--- src/rtl/float_to_fixed_pkg.sv ---
// Shared constants and state encoding for the float/fixed converter pair.
package float_to_fixed_pkg;

  localparam int          MANTISSA_SIZE = 23;
  localparam int          BIAS          = 127;
  localparam logic [7:0]  EXP_SPECIAL   = 8'd255;
  localparam logic [31:0] SAT_POS       = 32'h7FFF_FFFF;
  localparam logic [31:0] SAT_NEG       = 32'h8000_0000;

  typedef enum logic [2:0] {
    IDLE   = 3'd0,
    DECODE = 3'd1,
    SHIFT  = 3'd2,
    NEGATE = 3'd3,
    DONE   = 3'd4
  } state_e;

  // Positive result means shift the 24-bit significand left, negative means right.
  function automatic logic signed [9:0] calc_shift(input logic [7:0] e, input logic [4:0] p);
    return $signed({2'b00, e}) + $signed({5'b00000, p}) - $signed(10'(BIAS + MANTISSA_SIZE));
  endfunction

endpackage

--- src/rtl/float_to_fixed_unpack.sv ---
// Combinational field split and classification of an IEEE-754 single.
module float_unpack
  import float_to_fixed_pkg::*;
(
  input  logic [31:0]              flt,
  input  logic [4:0]               pos,
  output logic                     sign,
  output logic [MANTISSA_SIZE-1:0] man,
  output logic                     is_nan,
  output logic                     is_inf,
  output logic                     is_zero_or_denorm,
  output logic signed [9:0]        sh
);

  logic [7:0] expo_s;

  assign sign              = flt[31];
  assign expo_s            = flt[30:MANTISSA_SIZE];
  assign man               = flt[MANTISSA_SIZE-1:0];
  assign is_nan            = (expo_s == EXP_SPECIAL) && (man != '0);
  assign is_inf            = (expo_s == EXP_SPECIAL) && (man == '0);
  assign is_zero_or_denorm = (expo_s == 8'd0);
  assign sh                = calc_shift(expo_s, pos);

endmodule

--- src/rtl/float_to_fixed.sv ---
// Iterative IEEE-754 single to 32-bit fixed-point converter: truncates toward
// zero, saturates on overflow, shifts the significand one bit per cycle.
module float_to_fixed
  import float_to_fixed_pkg::*;
#(
  parameter int FIXED_WIDTH = 32
) (
  input  logic                   clk,
  input  logic                   rst,
  input  logic                   in_valid,
  output logic                   in_ready,
  input  logic [31:0]            floatnumber,
  input  logic [4:0]             fixpointpos,
  output logic                   out_valid,
  input  logic                   out_ready,
  output logic [FIXED_WIDTH-1:0] result,
  output logic                   overflow,
  output logic                   inexact,
  output logic                   invalid
);

  state_e state_r, state_s;

  logic [31:0]              flt_r;
  logic [4:0]               pos_r;
  logic [FIXED_WIDTH-1:0]   mag_r;
  logic [4:0]               cnt_r;
  logic                     left_r, sat_r, inx_r, inv_r;
  logic                     in_ready_r, out_valid_r;
  logic [FIXED_WIDTH-1:0]   result_r;
  logic                     overflow_r, inexact_r, invalid_r;

  logic                     sign_s, is_nan_s, is_inf_s, is_zd_s;
  logic [MANTISSA_SIZE-1:0] man_s;
  logic signed [9:0]        sh_s;

  logic [FIXED_WIDTH-1:0]   dec_mag_s;
  logic [4:0]               dec_cnt_s;
  logic                     dec_left_s, dec_sat_s, dec_inx_s, dec_inv_s;

  float_unpack u_unpack (
    .flt               (flt_r),
    .pos               (pos_r),
    .sign              (sign_s),
    .man               (man_s),
    .is_nan            (is_nan_s),
    .is_inf            (is_inf_s),
    .is_zero_or_denorm (is_zd_s),
    .sh                (sh_s)
  );

  // Classify the latched operand; special cases skip the shifter (count 0).
  always_comb begin
    dec_mag_s  = {{(FIXED_WIDTH-MANTISSA_SIZE-1){1'b0}}, 1'b1, man_s};
    dec_cnt_s  = 5'd0;
    dec_left_s = ~sh_s[9];
    dec_sat_s  = 1'b0;
    dec_inx_s  = 1'b0;
    dec_inv_s  = 1'b0;
    if (is_nan_s) begin
      dec_mag_s = '0;
      dec_inv_s = 1'b1;
    end else if (is_inf_s) begin
      dec_sat_s = 1'b1;
    end else if (is_zd_s) begin
      dec_mag_s = '0;
      dec_inx_s = (man_s != '0);
    end else if ((sh_s == 10'sd8) && sign_s && (man_s == '0)) begin
      // Exactly -2^31: negating 0x80000000 leaves it unchanged.
      dec_mag_s = SAT_NEG;
    end else if (sh_s > 10'sd7) begin
      dec_sat_s = 1'b1;
    end else if (sh_s < -10'sd24) begin
      dec_mag_s = '0;
      dec_inx_s = 1'b1;
    end else begin
      dec_cnt_s = sh_s[9] ? 5'(-sh_s) : 5'(sh_s);
    end
  end

  // Next-state logic.
  always_comb begin
    state_s = state_r;
    case (state_r)
      IDLE: begin
        if (in_valid) state_s = DECODE;
        else          state_s = IDLE;
      end
      DECODE: begin
        if (dec_cnt_s == 5'd0) state_s = NEGATE;
        else                   state_s = SHIFT;
      end
      SHIFT: begin
        if (cnt_r == 5'd1) state_s = NEGATE;
        else               state_s = SHIFT;
      end
      NEGATE: state_s = DONE;
      DONE: begin
        if (out_valid_r && out_ready) state_s = IDLE;
        else                          state_s = DONE;
      end
      default: state_s = IDLE;
    endcase
  end

  // State register.
  always_ff @(posedge clk or negedge rst) begin
    if (!rst) state_r <= IDLE;
    else      state_r <= state_s;
  end

  // Operand latch, decode capture and the bit-serial shifter.
  always_ff @(posedge clk or negedge rst) begin
    if (!rst) begin
      flt_r  <= 32'd0;
      pos_r  <= 5'd0;
      mag_r  <= '0;
      cnt_r  <= 5'd0;
      left_r <= 1'b0;
      sat_r  <= 1'b0;
      inx_r  <= 1'b0;
      inv_r  <= 1'b0;
    end else begin
      case (state_r)
        IDLE: begin
          if (in_valid) begin
            flt_r <= floatnumber;
            pos_r <= fixpointpos;
          end
        end
        DECODE: begin
          mag_r  <= dec_mag_s;
          cnt_r  <= dec_cnt_s;
          left_r <= dec_left_s;
          sat_r  <= dec_sat_s;
          inx_r  <= dec_inx_s;
          inv_r  <= dec_inv_s;
        end
        SHIFT: begin
          if (left_r) begin
            mag_r <= {mag_r[FIXED_WIDTH-2:0], 1'b0};
          end else begin
            mag_r <= {1'b0, mag_r[FIXED_WIDTH-1:1]};
            inx_r <= inx_r | mag_r[0];
          end
          cnt_r <= cnt_r - 5'd1;
        end
        default: ;
      endcase
    end
  end

  // Output registers: result loads in NEGATE, out_valid rises once in DONE.
  always_ff @(posedge clk or negedge rst) begin
    if (!rst) begin
      result_r    <= '0;
      overflow_r  <= 1'b0;
      inexact_r   <= 1'b0;
      invalid_r   <= 1'b0;
      out_valid_r <= 1'b0;
      in_ready_r  <= 1'b1;
    end else begin
      in_ready_r <= (state_s == IDLE);
      case (state_r)
        NEGATE: begin
          if (sat_r)       result_r <= sign_s ? SAT_NEG : SAT_POS;
          else if (sign_s) result_r <= ~mag_r + 32'd1;
          else             result_r <= mag_r;
          overflow_r <= sat_r;
          inexact_r  <= inx_r;
          invalid_r  <= inv_r;
        end
        DONE: begin
          if (out_valid_r && out_ready) out_valid_r <= 1'b0;
          else                          out_valid_r <= 1'b1;
        end
        default: out_valid_r <= 1'b0;
      endcase
    end
  end

  assign in_ready  = in_ready_r;
  assign out_valid = out_valid_r;
  assign result    = result_r;
  assign overflow  = overflow_r;
  assign inexact   = inexact_r;
  assign invalid   = invalid_r;

endmodule

--- config.mk ---
export PLATFORM = asap7
export DESIGN_NAME = float_to_fixed
export DESIGN_NICKNAME = d
export VERILOG_FILES = /design/src/rtl/float_to_fixed_pkg.sv /design/src/rtl/float_to_fixed_unpack.sv /design/src/rtl/float_to_fixed.sv
export SDC_FILE = /design/constraint.sdc
export NUM_CORES = 1
export LEC_CHECK = 0
export CAP_MARGIN = 20
export CORE_MARGIN = 0.75
export CORE_UTILIZATION = 69
export CORNER = TC
export DETAILED_ROUTE_END_ITERATION = 7
export DONT_BUFFER_PORTS = 1
export HOLD_SLACK_MARGIN = 10.0
export PLACE_DENSITY = 0.88
export SYNTH_ARGS = -nofsm -noshare
export SYNTH_HDL_FRONTEND = slang
export SYNTH_HIERARCHICAL = 1
export SYNTH_MINIMUM_KEEP_SIZE = 0
export SYNTH_SLANG_ARGS = --single-unit
--- constraint.sdc ---
# times in ps, capacitances in fF
create_clock -name clk -period 905 [get_ports clk]
set_input_delay 0 -clock clk [delete_from_list [all_inputs] [get_ports clk]]
set_output_delay 0 -clock clk [all_outputs]
set_load 1 [all_outputs]
; Word-level counts from Yosys, hierarchy flattened
; Cells that the tools add are included.
[op_classes]
order_cmp = 2
reduce_logical = 14
n_bitwise = 3
addsub = 5
muxes = 40
eq_ne = 8
[op_table]
columns = cell, n
row1 = $mux 32, 8
row2 = $pmux 32 s2, 1
row3 = $mux 24, 2
row4 = $mux 5, 7
row5 = $add 32x1->32 const B, 1
row6 = $not 32->32, 1
row7 = $logic_not 23->1, 1
row8 = $reduce_bool 23->1, 1
row9 = $mux 1, 17
row10 = $pmux 3 s5, 1
row11 = $eq 10x5->1 const B, 1
row12 = $gt 10x4->1 const B, 1
row13 = $lt 10x6->1 const B, 1
row14 = $pmux 5 s2, 1
row15 = $sub 9x8->10 const B, 1
row16 = $add 8x5->9, 1
row17 = $eq 8x8->1 const B, 1
row18 = $logic_not 8->1, 1
row19 = $eq 3x2->1 const B, 2
row20 = $logic_not 3->1, 2
row21 = $eq 5x1->1 const B, 1
row22 = $logic_and 1x1->1, 5
row23 = $logic_not 5->1, 1
row24 = $neg 5->5, 1
row25 = other kinds (10), 12
[totals]
regBits = 118
in_bits = 41

; Longest topological paths before layout
; Gate-level depths: netlist of run 1.
[depth]
depth_word = 14
ltp_mapped = 14
ltp_nobuf = 13

; Cells and area by module
; The synthesis of run 1 kept the hierarchy.
[by_module_without_submodules]
columns = mod, n_inst, cells_per_inst, area_each_um2
row1 = float_to_fixed, 1, 852, 113.155
row2 = float_unpack, 1, 93, 9.419

; Worst setup path before layout of run 1
; No wires, ideal clock.
[synth_path]
path_kind = register to register
startpoint = register flt_r[26]
endpoint = register mag_r[31]
setup_slack_ps = 416.4
arrival_time_ps = 467.3
stages_incl_launch_ff = 12
period_less_slack_ps = 488.6
path_cell_list = DFFASRHQNx1 -> INVx1 -> NOR2x1 -> FAx1 -> INVx1 -> OA211x2 -> AO21x1 -> XNOR2x2 -> OR5x1 -> OR5x1 -> OR4x1 -> NAND2x1
[synth_between]
elab_chain_cells = 10
word_cells_on_any_way = 14
classes_between = 2 x add/sub / 2 x eq/ne / 5 x mux / 5 x reduce/logical
[synth_lines]
columns = element, line_no
row1 = start: declaration, float_to_fixed.sv:24  ; logic [31:0] flt_r;
row2 = start signal: assignment, float_to_fixed.sv:127  ; flt_r <= floatnumber;
row3 = $add 8x5->9, float_to_fixed_pkg.sv:20  ; return $signed({2'b00, e}) + $signed({5'b00000, p}) - $signed(10'(BIAS + MANTISSA_SIZE));
row4 = $sub 9x8->10, float_to_fixed_pkg.sv:20
row5 = via sh_s[7], float_to_fixed.sv:35  ; logic signed [9:0] sh_s;
row6 = $eq 10x5->1, float_to_fixed.sv:68  ; end else if ((sh_s == 10'sd8) && sign_s && (man_s == '0)) begin
row7 = $logic_and 1x1->1 (2 in series), float_to_fixed.sv:68
row8 = $mux 32, float_to_fixed.sv:68
row9 = $mux 32, float_to_fixed.sv:65  ; end else if (is_zd_s) begin
row10 = $mux 32, float_to_fixed.sv:63  ; end else if (is_inf_s) begin
row11 = $mux 32, float_to_fixed.sv:60  ; if (is_nan_s) begin
row12 = $pmux 32 s2, float_to_fixed.sv:124  ; case (state_r)
row13 = end signal: assignment, float_to_fixed.sv:132  ; mag_r <= dec_mag_s;
row14 = end signal: assignment, float_to_fixed.sv:141  ; mag_r <= {mag_r[FIXED_WIDTH-2:0], 1'b0};
row15 = end signal: assignment, float_to_fixed.sv:143  ; mag_r <= {1'b0, mag_r[FIXED_WIDTH-1:1]};
row16 = end: declaration, float_to_fixed.sv:26  ; logic [FIXED_WIDTH-1:0] mag_r;
; The timed path passes the listed nets, and every way through them passes these cells.
; A chain may end at the register's enable or synchronous reset.

; Worst setup path after layout of run 1
[layout_path]
startpoint = register flt_r[26]
endpoint = register mag_r[15]
[layout_between]
elab_chain_cells = 10
word_cells_on_any_way = 18
classes_between = 2 x add/sub / 2 x order compare / 2 x eq/ne / 7 x mux / 5 x reduce/logical
[layout_lines]
columns = element, line_no
row1 = $add 8x5->9 *, float_to_fixed_pkg.sv:20
row2 = $sub 9x8->10 *, float_to_fixed_pkg.sv:20
row3 = via sh_s[6], float_to_fixed.sv:35
row4 = $lt 10x6->1 / $eq 10x5->1 (equally long branches), "float_to_fixed.sv:73, float_to_fixed.sv:68"
row5 = $mux 24 / $logic_and 1x1->1 (equally long branches), "float_to_fixed.sv:73, float_to_fixed.sv:68"
row6 = $mux 24 / $logic_and 1x1->1 (equally long branches), "float_to_fixed.sv:71, float_to_fixed.sv:68"
row7 = $mux 32 *, float_to_fixed.sv:68
row8 = $mux 32 *, float_to_fixed.sv:65
row9 = $mux 32 *, float_to_fixed.sv:63
row10 = $mux 32 *, float_to_fixed.sv:60
row11 = $pmux 32 s2 *, float_to_fixed.sv:124
; The timed path passes the listed nets; every way through them passes the cells marked *.

==> impl_metrics.ini, run 1 <==
[run_status]
status = complete, no violations

[placement]
placed_cell_area_um2 = 122.3
numPortBuffers = 0
gp_congestion = 0.5862
dp_hpwl_mm = 1.483
post-place-cells = 1062

[cts]
clk-insertion-delay-late_ps = 86
root_buffer = BUFx4
cts-buffers-inserted = 17
cts_setup_buffers = 0
h-tree-depth = 4
cts_max_path_buffers = 2
cts_tree = built
cts_sinks = 118
hold_buffers = 199
clkTransAtPathRegs_ps = 15

[power_and_ir_drop]
power_switching_w = 0.0005512
seqPwrFrac_pct = 25.6
pwr-share-clk_pct = 13.4
combPwrFrac_pct = 61.0
power_density_nw_per_um2 = 8941
ir_worst_vdd_mv = 3.433
leakage_nw = 101.9
switching_share_pct = 43.40
p_total_w = 0.001270
internal_power_w = 0.0007187

[grt]
grt_pass1_wl_mm = 4.539
grt_pass1_vias = 8983
grtUsageTotal_pct = 15.68
grt_max_degree = 119
gr-total-overflow = 0

[sta]
max_freq_mhz = 1706
layout_min_cycle_time_ps = 586.3
timing.final.hold_violations = 0
fin_skew_ps = 6.312
hold_ws_ps = 7.983
setup_tns_ps = 0
period_share_pct = 64.78
relSlewSlack_pct = 14.59
maxSlewViolCount = 0
tightest_slew_ps = 273.3
rsz0062_at_grt = no
setup_violations = 0

[logic_synthesis]
synth_flop_cell = DFFASRHQNx1
synth_top_area_cell = DFFASRHQNx1
synthCells = 945
synth_area_um2 = 122.6
synthTopCellsByCount = DFFASRHQNx1 (118), INVx1 (108), AO21x1 (105), AND3x1 (89), AND2x2 (87)
synth.most_common_cell = DFFASRHQNx1
synthTopCellsByArea = DFFASRHQNx1 (36%), AO21x1 (7.5%), AND3x1 (6.4%), AND2x2 (6.2%), BUFx2 (4.8%)
yosys_register_bits = 118
synth.distinct_cells = 43
synthArstFlopShare_pct = 100.0
ys_seq_area_share_pct = 36.49
ys_warn_count = 33
yosysTopAreaCellShare_pct = 36.49
avgSynthCellArea_um2 = 0.1297

[floorplanning]
die_h_um = 14.83
num_rows = 49
num_io_pins = 78
start_util_pct = 69.74
core_area_um2 = 175.7
dieWidth_um = 14.83
dieArea_um2 = 219.9

[detailed_routing]
drt-pass1-iter-count = 5
vias_per_cell = 7.732
drt.antenna.violating_nets = 0
drt_iter0_markers = 367
wire_per_inst_um = 2.182
remaining_drc_errors = 0
vias = 9998
postRouteWirelength_mm = 2.821

[critical_path]
cp_data_arrival_time_ps = 650
cp_cell_sequence = INVx1 -> NOR2x1 -> FAx1 -> AND3x1 -> AND4x1 -> OR5x1 -> XOR2x2 -> AND4x1 -> AOI21x1 -> NOR2x1 -> AND3x1 -> OR3x1
crit_slowest_cell = FAx1
critPathMaxStageDelay_ps = 103
reg2reg_from = flt_r[26]
crit_start = flt_r[26]
path_delay_family = simple AND/OR/NAND/NOR gates
end_kind = register
path_buf_inv = 1
cp.required_ps = 969
critPathMaxFanout = 23
crit_type = register to register
start_kind = register

[flow_run]
cap_violations = 0

[finish]
drive_above_1_share_pct = 36.15
syn2layout_area_growth_pct = 15.88
fin_nets = 1225
antenna_cells = 0
finalNonFillerCells = 1293
fin_area_um2 = 142.0

[hold_path]
min_path_type = input pin to asynchronous set/reset pin
[layout make-up]
| class | count | area, um2 |
|---|---|---|
| multi-input combinational | 612 | 64.11 |
| fill | 738 | 33.71 |
| clock inverter | 10 | 0.8165 |
| sequential | 118 | 44.73 |
| timing repair buffer | 207 | 15.41 |
| clock buffer | 22 | 4.228 |
| inverter | 108 | 4.724 |
| tap | 98 | 2.858 |
| tie | 118 | 5.161 |
[final timing paths]
| check | endpoint | slack, ps | cells after the start |
|---|---|---|---|
| worst max-delay path | mag_r[15] | 319 | 12 |
| worst min-delay path | result[16] | 8 | 6 |
| worst max register to register | mag_r[15] | 319 | 12 |
| worst min register to register | result[29] | 58 | 1 |
| max in group asynchronous | in_ready | 743 | 6 |
| min in group clk | state_r[0] | 18 | 5 |
[per-stage QoR]
step / setup slack [ps] / utilization, %
3_5_place_dp: 364.4 / 69.58
5_1_grt: 302.1 / 80.82
3_3_place_gp: 377.2 / 69.58
6_report: 318.7 / 80.82
4_1_cts: 356.0 / 80.82
2_1_floorplan: 416.4 / -
[layer usage]
layer	global-route usage, %	wire (um)	vias up
M5	4.451	94	2
M3	32.63	1448	1006
M4	4.141	413	125
M2	35.43	864	5287
M7	0	0	-
M6	0	0	0
M1	-	-	3578
[cells by family after synthesis]
kind of cell	after synthesis	synth area share, %
other	1	0.03568
AND/OR/NAND/NOR	345	26.68
buffers and inverters	214	11.17
adder cells (fa/ha/maj)	3	0.4401
AO/OA/AOI/OAI	238	21.77
flip-flops	118	36.49
XOR/XNOR	26	3.414
[flip-flops by register name, indices dropped and copies added (netlist names)]
name,flops
result,32
overflow,1
flt_r,32
left_r,1
state_r,3
mag_r,32
cnt_r,5
in_ready,1
pos_r,5
inexact,1
invalid,1
sat_r,1
out_valid,1
inx_r,1
inv_r,1
[tightest hold or removal path, delay by kind of cell]
| family | cells | cell delay, ps |
|---|---|---|
| buffers and inverters | 6 | 128 |
[cells in the final DEF, fill, tap and decap left out, drive strengths merged, types with 2 or more instances in the layout]
cell type / instances
AO221: 3
INV: 118
OR4: 15
AND5: 10
DFFASRHQN: 118
OA21: 36
NOR3: 5
OR2: 7
AOI21: 11
XOR2: 8
OA211: 13
AND3: 91
NAND2: 39
FA: 2
OR5: 9
AND4: 25
XNOR2: 18
AO31: 4
OA22: 6
AOI211: 12
NOR2: 13
AND2: 87
AO21: 105
OAI21: 12
TIEHI: 118
BUF: 229
AOI22: 2
OR3: 42
NAND3: 2
OAI22: 31
[power by group through the flow]
stage | Clock [W] | Combinational [W] | Sequential [W]
5_1_grt | 0.000176 | 0.000803 | 0.000329
3_5_place_dp | 0 | 0.000696 | 0.000323
6_report | 0.000171 | 0.000775 | 0.000325
4_1_cts | 0.000169 | 0.000752 | 0.000320
2_1_floorplan | 0 | 0.000728 | 0.000282
3_3_place_gp | 0 | 0.000688 | 0.000322
Power figures use the tool's default switching activity.
==> inputs of run 2 (changes only) <==
--- a/config.mk
+++ b/config.mk
@@ -5,14 +5,15 @@
 export SDC_FILE = /design/constraint.sdc
 export NUM_CORES = 1
 export LEC_CHECK = 0
+export ABC_AREA = 1
 export CAP_MARGIN = 20
 export CORE_MARGIN = 0.75
-export CORE_UTILIZATION = 69
+export CORE_UTILIZATION = 58
 export CORNER = TC
 export DETAILED_ROUTE_END_ITERATION = 7
 export DONT_BUFFER_PORTS = 1
 export HOLD_SLACK_MARGIN = 10.0
-export PLACE_DENSITY = 0.88
+export PLACE_DENSITY = 0.79
 export SYNTH_ARGS = -nofsm -noshare
 export SYNTH_HDL_FRONTEND = slang
 export SYNTH_HIERARCHICAL = 1
==> constraint.sdc (replaced) <==
# times in ps, capacitances in fF
create_clock -name clk -period 471 [get_ports clk]
set_input_delay 0 -clock clk [delete_from_list [all_inputs] [get_ports clk]]
set_output_delay 0 -clock clk [all_outputs]
set_load 1 [all_outputs]
==> run 2 against run 1 <==
Net effect: the run now ends with setup timing unresolved; via count decreased by 8.0%; synthesized cell count decreased by 1.4%; final cell count increased by 8.0%; core utilization decreased by 7.0 points; clock power increased by 89%; clock skew decreased by 0.47 ps; total power increased by 120%; clock-buffer cell count decreased by 2; die area increased by 13%; register-to-register slack got worse by 370 ps; combinational power increased by 140%; critical path type unchanged; non-clock buffer count increased by 74.
==> impl_metrics.ini, run 2 <==
[run_status]
status = complete, but fails checks
violations = setup timing

[critical_path]
r2r-end = mag_r[19]
reg2reg_from = flt_r[26]
reg2regPathDepth = 23
crit_type = register to register
end_kind = register
cp.required_ps = 546
ff2ff_setup_slack_ps = -47
start_kind = register
critPathMaxFanout = 6
cp_data_arrival_time_ps = 593

[logic_synthesis]
synthArstFlopShare_pct = 100.0
ys_seq_area_share_pct = 37.88
ys_warn_count = 33
synth.distinct_cells = 46
synthTopCellsByArea = DFFASRHQNx1 (38%), NOR2x1 (6.4%), INVx1 (6.3%), NAND2x1 (6.2%), AO21x1 (6.0%)
synth_area_um2 = 118.1
synth.most_common_cell = INVx1
synth_top_area_cell = DFFASRHQNx1
synth_flop_cell = DFFASRHQNx1
synthTopCellsByCount = INVx1 (170), DFFASRHQNx1 (118), NOR2x1 (87), NAND2x1 (84), AO21x1 (81)
yosysTopAreaCellShare_pct = 37.88
yosys_register_bits = 118
synthCells = 932
avgSynthCellArea_um2 = 0.1267

[placement]
gp_congestion = 0.5607
numPortBuffers = 0
dp_hpwl_mm = 1.468

[sta]
relSlewSlack_pct = 10.29
period_share_pct = 110.0
layout_min_cycle_time_ps = 518.0
hold_ws_ps = 2.896
tightest_slew_ps = 287.1
fin_skew_ps = 5.845
fin_ws_ps = -46.95
rsz0062_at_grt = yes
timing.final.hold_violations = 0
max_freq_mhz = 1931
maxSlewViolCount = 0
setup_violations = 30

[finish]
final_common_cell = BUFx2
final_cell_mix = BUFx2 (236), INVx1 (166), DFFASRHQNx1 (118), TIEHIx1 (118), NOR2x1 (87)
multi_input_area_um2 = 60.20
fin_nets = 1323
syn2layout_area_growth_pct = 25.13
nFillCells = 943
final_util_pct = 73.82
drive_above_1_share_pct = 34.88
antenna_cells = 0
regArea_um2 = 44.73

[flow_run]
cap_violations = 0

[floorplanning]
core_area_um2 = 200.2
dieArea_um2 = 248.6
num_io_pins = 78
start_util_pct = 59.00
num_rows = 52
dieWidth_um = 15.77
die_h_um = 15.77

[detailed_routing]
drt-pass1-iter-count = 2
remaining_drc_errors = 0
wire_per_inst_um = 1.799
vias = 9200
vias_per_cell = 6.586
drt_iter0_markers = 224
drt.antenna.violating_nets = 0
postRouteWirelength_mm = 2.513

[cts]
cts_tree = built
clk-insertion-delay-late_ps = 84
cts_max_path_buffers = 2
cts-buffers-inserted = 17
cts_sinks = 118
root_buffer = BUFx4
h-tree-depth = 4
clkTransAtPathRegs_ps = 17

[grt]
grt_pass1_wl_mm = 4.094
gr-total-overflow = 0
grt_max_degree = 119
grt_pass1_vias = 8529
grtUsageTotal_pct = 12.72

[power_and_ir_drop]
power_density_nw_per_um2 = 18800
leakage_nw = 102.3
ir_worst_vdd_mv = 6.240

[hold_path]
min_path_type = input pin to asynchronous set/reset pin
==> run 2: cell families after synthesis <==
logic type      after synthesis  synth area share (%)
compound gates              234                 21.25
xor+xnor                     37                 5.124
simple gates                292                 24.11
fa+ha+maj                     2                0.3457
buf+inv                     248                 11.25
flops                       118                 37.88
other cells                   1               0.03704
==> run 2: area by class of cell <==
type,instances,share of cell area (%)
Tap cell,104,2.052
Clock inverter,12,0.7993
Clock buffer,20,2.566
Sequential cell,118,30.27
Multi-Input combinational cell,565,40.74
Timing Repair Buffer,281,14.63
Inverter,179,5.437
Tie cell,118,3.493
==> run 2: stage by stage <==
stage          cell area [um2]  setup slack (ps)  std cells  power, W  setup TNS [ps]
2_1_floorplan            123.5            -65.30       1049  0.002046           -1544
6_report                 147.8            -46.95       1397  0.002778           -1101
3_5_place_dp             124.4            -22.87       1120  0.002177          -504.5
4_1_cts                  147.1            -22.48       1389  0.002719          -502.5
5_1_grt                  147.8            -62.32       1397  0.002883           -1542
3_3_place_gp             124.4            -11.78       1120  0.002159          -257.3
==> run 2: routing by layer <==
layer / GRT usage, % / vias to the layer above / wire length, um
M1: - / 3510 / -
M2: 29.35 / 5071 / 914
M3: 26.72 / 566 / 1301
M4: 2.905 / 53 / 233
M5: 3.106 / 0 / 64
M6: 0 / 0 / 0
M7: 0 / - / 0
==> run 2: what timing repair did <==
| item | CTS | global route |
|---|---|---|
| setup endpoints to repair | 23 | 29 |
| hold buffers | 233 | 4 |
| hold endpoints to repair | 159 | 1 |
| pin swaps | 17 | 9 |
| setup buffers | 3 | 6 |
| cloned | 1 | 0 |
==> run 2: power breakdown <==
group | switching, W | total [W] | leakage [nW] | internal [W]
Sequential | 0.000139 | 0.000624 | 19.7 | 0.000485
Clock | 0.000145 | 0.000324 | 7.03 | 0.000179
Combinational | 0.000948 | 0.00183 | 75.5 | 0.000882
Total | 0.00123 | 0.00278 | 102 | 0.00155
==> run 2: worst max path at each step <==
| stage | from | endpoint | slack [ps] | cells past startpoint |
|---|---|---|---|---|
| 6_report | flt_r[26] | mag_r[19] | -47 | 23 |
| 2_1_floorplan | flt_r[26] | mag_r[13] | -65 | 23 |
| 3_5_place_dp | flt_r[26] | mag_r[19] | -23 | 23 |
| 5_1_grt | flt_r[26] | mag_r[11] | -62 | 23 |
| 4_1_cts | flt_r[26] | mag_r[19] | -22 | 23 |
| 3_3_place_gp | pos_r[3] | mag_r[3] | -12 | 23 |
==> run 2: worst max-delay path: stages, from the launching register on <==
cell and delay [ps]:
DFFASRHQNx1 66, INVx2 12, OR2x2 27, INVx2 10, FAx1 61, INVx1 23, NOR2x1 16, INVx2 13
NOR2x2 13, OAI21x1 24, INVx2 11, OAI21x1 14, NAND2x1 15, NOR2x1 12, AND3x1 27, AND4x1 32
NAND2x1 10, INVx1 10, NAND2x1 12, NAND2x1 16, OAI21x1 18, NAND2x2 25, BUFx6f 27, OAI21x1 10
==> inputs of run 3 (changes only) <==
--- a/config.mk
+++ b/config.mk
@@ -12,6 +12,7 @@
 export CORNER = TC
 export DETAILED_ROUTE_END_ITERATION = 7
 export DONT_BUFFER_PORTS = 1
+export GPL_TIMING_DRIVEN = 0
 export HOLD_SLACK_MARGIN = 10.0
 export PLACE_DENSITY = 0.79
 export SYNTH_ARGS = -nofsm -noshare
==> run 3 against run 2 <==
Net effect: the run still ends with setup timing unresolved; design area increased by 2.7%; fmax decreased by 4.7%; sequential share of layout area decreased by 0.78 points; setup slack got worse by 26 ps; sequential power about the same; critical path type unchanged.
==> impl_metrics.ini, run 3 (synthesis gave the netlist of run 2 again) <==
[finish]
antenna_cells = 0
syn2layout_area_growth_pct = 28.45
final_cell_mix = BUFx2 (299), INVx1 (158), DFFASRHQNx1 (118), TIEHIx1 (118), NOR2x1 (87)
final_common_cell = BUFx2
finalNonFillerCells = 1444
fin_area_um2 = 151.7
final_util_pct = 75.78
drive_above_1_share_pct = 37.76
fin_nets = 1371

[sta]
rsz0062_at_grt = yes
timing.final.hold_violations = 0
relSlewSlack_pct = 43.29
setup_violations = 33
fin_ws_ps = -72.57
hold_ws_ps = 22.02
max_freq_mhz = 1840
fin_skew_ps = 5.674
maxSlewViolCount = 0
tightest_slew_ps = 181.5
period_share_pct = 115.4
layout_min_cycle_time_ps = 543.6

[cts]
cts_max_path_buffers = 2
cts_tree = built
cts_sinks = 118
clkTransAtPathRegs_ps = 15
cts-buffers-inserted = 17
clk-insertion-delay-late_ps = 84
h-tree-depth = 4
root_buffer = BUFx4

[placement]
numPortBuffers = 0
dp_hpwl_mm = 1.619
post-place-cells = 1153
placed_cell_area_um2 = 126.5
gp_congestion = 0.5601

[floorplanning]
die_h_um = 15.77
num_io_pins = 78
core_area_um2 = 200.2
dieWidth_um = 15.77
dieArea_um2 = 248.6
num_rows = 52
start_util_pct = 59.00

[critical_path]
crit_type = register to register
end_kind = register
cp.required_ps = 546
reg2regPathDepth = 22
reg2reg_from = flt_r[26]
critPathMaxFanout = 5
cp_data_arrival_time_ps = 618
start_kind = register
ff2ff_setup_slack_ps = -73
crit_start = flt_r[26]

[power_and_ir_drop]
p_total_w = 0.002890
internal_power_w = 0.001616
combPwrFrac_pct = 66.8
seqPwrFrac_pct = 21.5
power_switching_w = 0.001273
switching_share_pct = 44.06
pwr-share-clk_pct = 11.7
power_density_nw_per_um2 = 19050
ir_worst_vdd_mv = 6.098
leakage_nw = 107.2

[grt]
gr-total-overflow = 0
grt_pass1_wl_mm = 4.468
grtUsageTotal_pct = 14.24
grt_max_degree = 119
grt_pass1_vias = 8939

[hold_path]
min_from = floatnumber[9]
min_path_type = input pin to register
min_delay_path_depth = 7

[detailed_routing]
drt_iter0_markers = 181
drt.antenna.violating_nets = 0
remaining_drc_errors = 0
wire_per_inst_um = 1.986
routed.top_layer = M5
wl_m3_mm = 1.524
wl_m4_um = 306
vias = 9748
postRouteWirelength_mm = 2.868
wl_m2_um = 961
vias_per_cell = 6.751
drt-pass1-iter-count = 4

[flow_run]
cap_violations = 0

[run_status]
status = complete, but fails checks
violations = setup timing
-- run 3: cell types whose count changed in the layout (fill, tap and decap cells not counted), moves of 2 or more --
cell and change:
BUFx10 +5, INVx5 -4, INVx2 +8, BUFx2 +63
BUFx8 -2, INVx1 -8, INVx4 +3, BUFx3 -21
INVx6 -2, BUFx6f +5
-- run 3: repair_timing --
action                                 in CTS  in global routing
hold buffers                              236                  1
setup endpoints to repair                  34                 34
gates cloned                                2                  0
pin swaps                                  30                 13
setup buffers                              15                  6
endpoints found under the hold margin     159                  3
-- run 3: path summary, 6_finish.rpt --
kind	end
max	mag_r[20]
min reg2reg	result[2]
max in group asynchronous	in_ready
min in group asynchronous	flt_r[19]
max reg2reg	mag_r[20]
min	flt_r[9]
-- run 3: power by group through the flow --
| stage | Clock [W] | Sequential (W) | Combinational (W) |
|---|---|---|---|
| CTS | 0.000336 | 0.000614 | 0.00184 |
| global placement | 0 | 0.000616 | 0.00156 |
| detailed placement | 0 | 0.000618 | 0.00158 |
| floorplan | 0 | 0.000598 | 0.00145 |
| finish | 0.000337 | 0.000622 | 0.00193 |
| global route | 0.000348 | 0.000629 | 0.00201 |
-- run 3: layer usage --
layer / global-route usage (%) / vias up
M6: 0 / 0
M1: - / 3605
M2: 31.18 / 5250
M7: 0 / -
M5: 3.504 / 0
M3: 31.50 / 798
M4: 2.985 / 95
-- run 3: cell type report --
class                   count  area [um2]
multi-input cells         565       60.20
flip-flops and latches    118       44.73
clock buffers              23       4.461
fillers                   874       48.48
well taps                 104       3.033
clock inverters             8      0.7290
tie cells                 118       5.161
repair buffers            260       19.84
inverters                 179       8.150
plain buffers              69       5.365
-- run 3: through the flow --
stage	setup slack [ps]	TNS, ps
after floorplan	-65.30	-1544
final	-72.57	-1834
after global placement	-109.0	-2909
after global routing	-81.99	-2138
after detailed placement	-110.1	-2954
after CTS	-26.67	-583.8
-- run 3: critical path: stages (launching register included) --
cell and delay [ps]:
DFFASRHQNx1 71, INVx2 18, OR2x2 25, INVx2 11
FAx1 52, BUFx3 29, BUFx6f 18, NAND2x1 13
NAND2x1 16, BUFx3 22, NOR2x1 11, XNOR2x2 37
INVx1 9, AND3x1 28, AND4x1 32, NAND2x1 10
INVx1 11, NAND2x1 13, NAND2x1 19, OAI21x1 17
NAND2x2 29, BUFx6f 28, OAI21x1 10
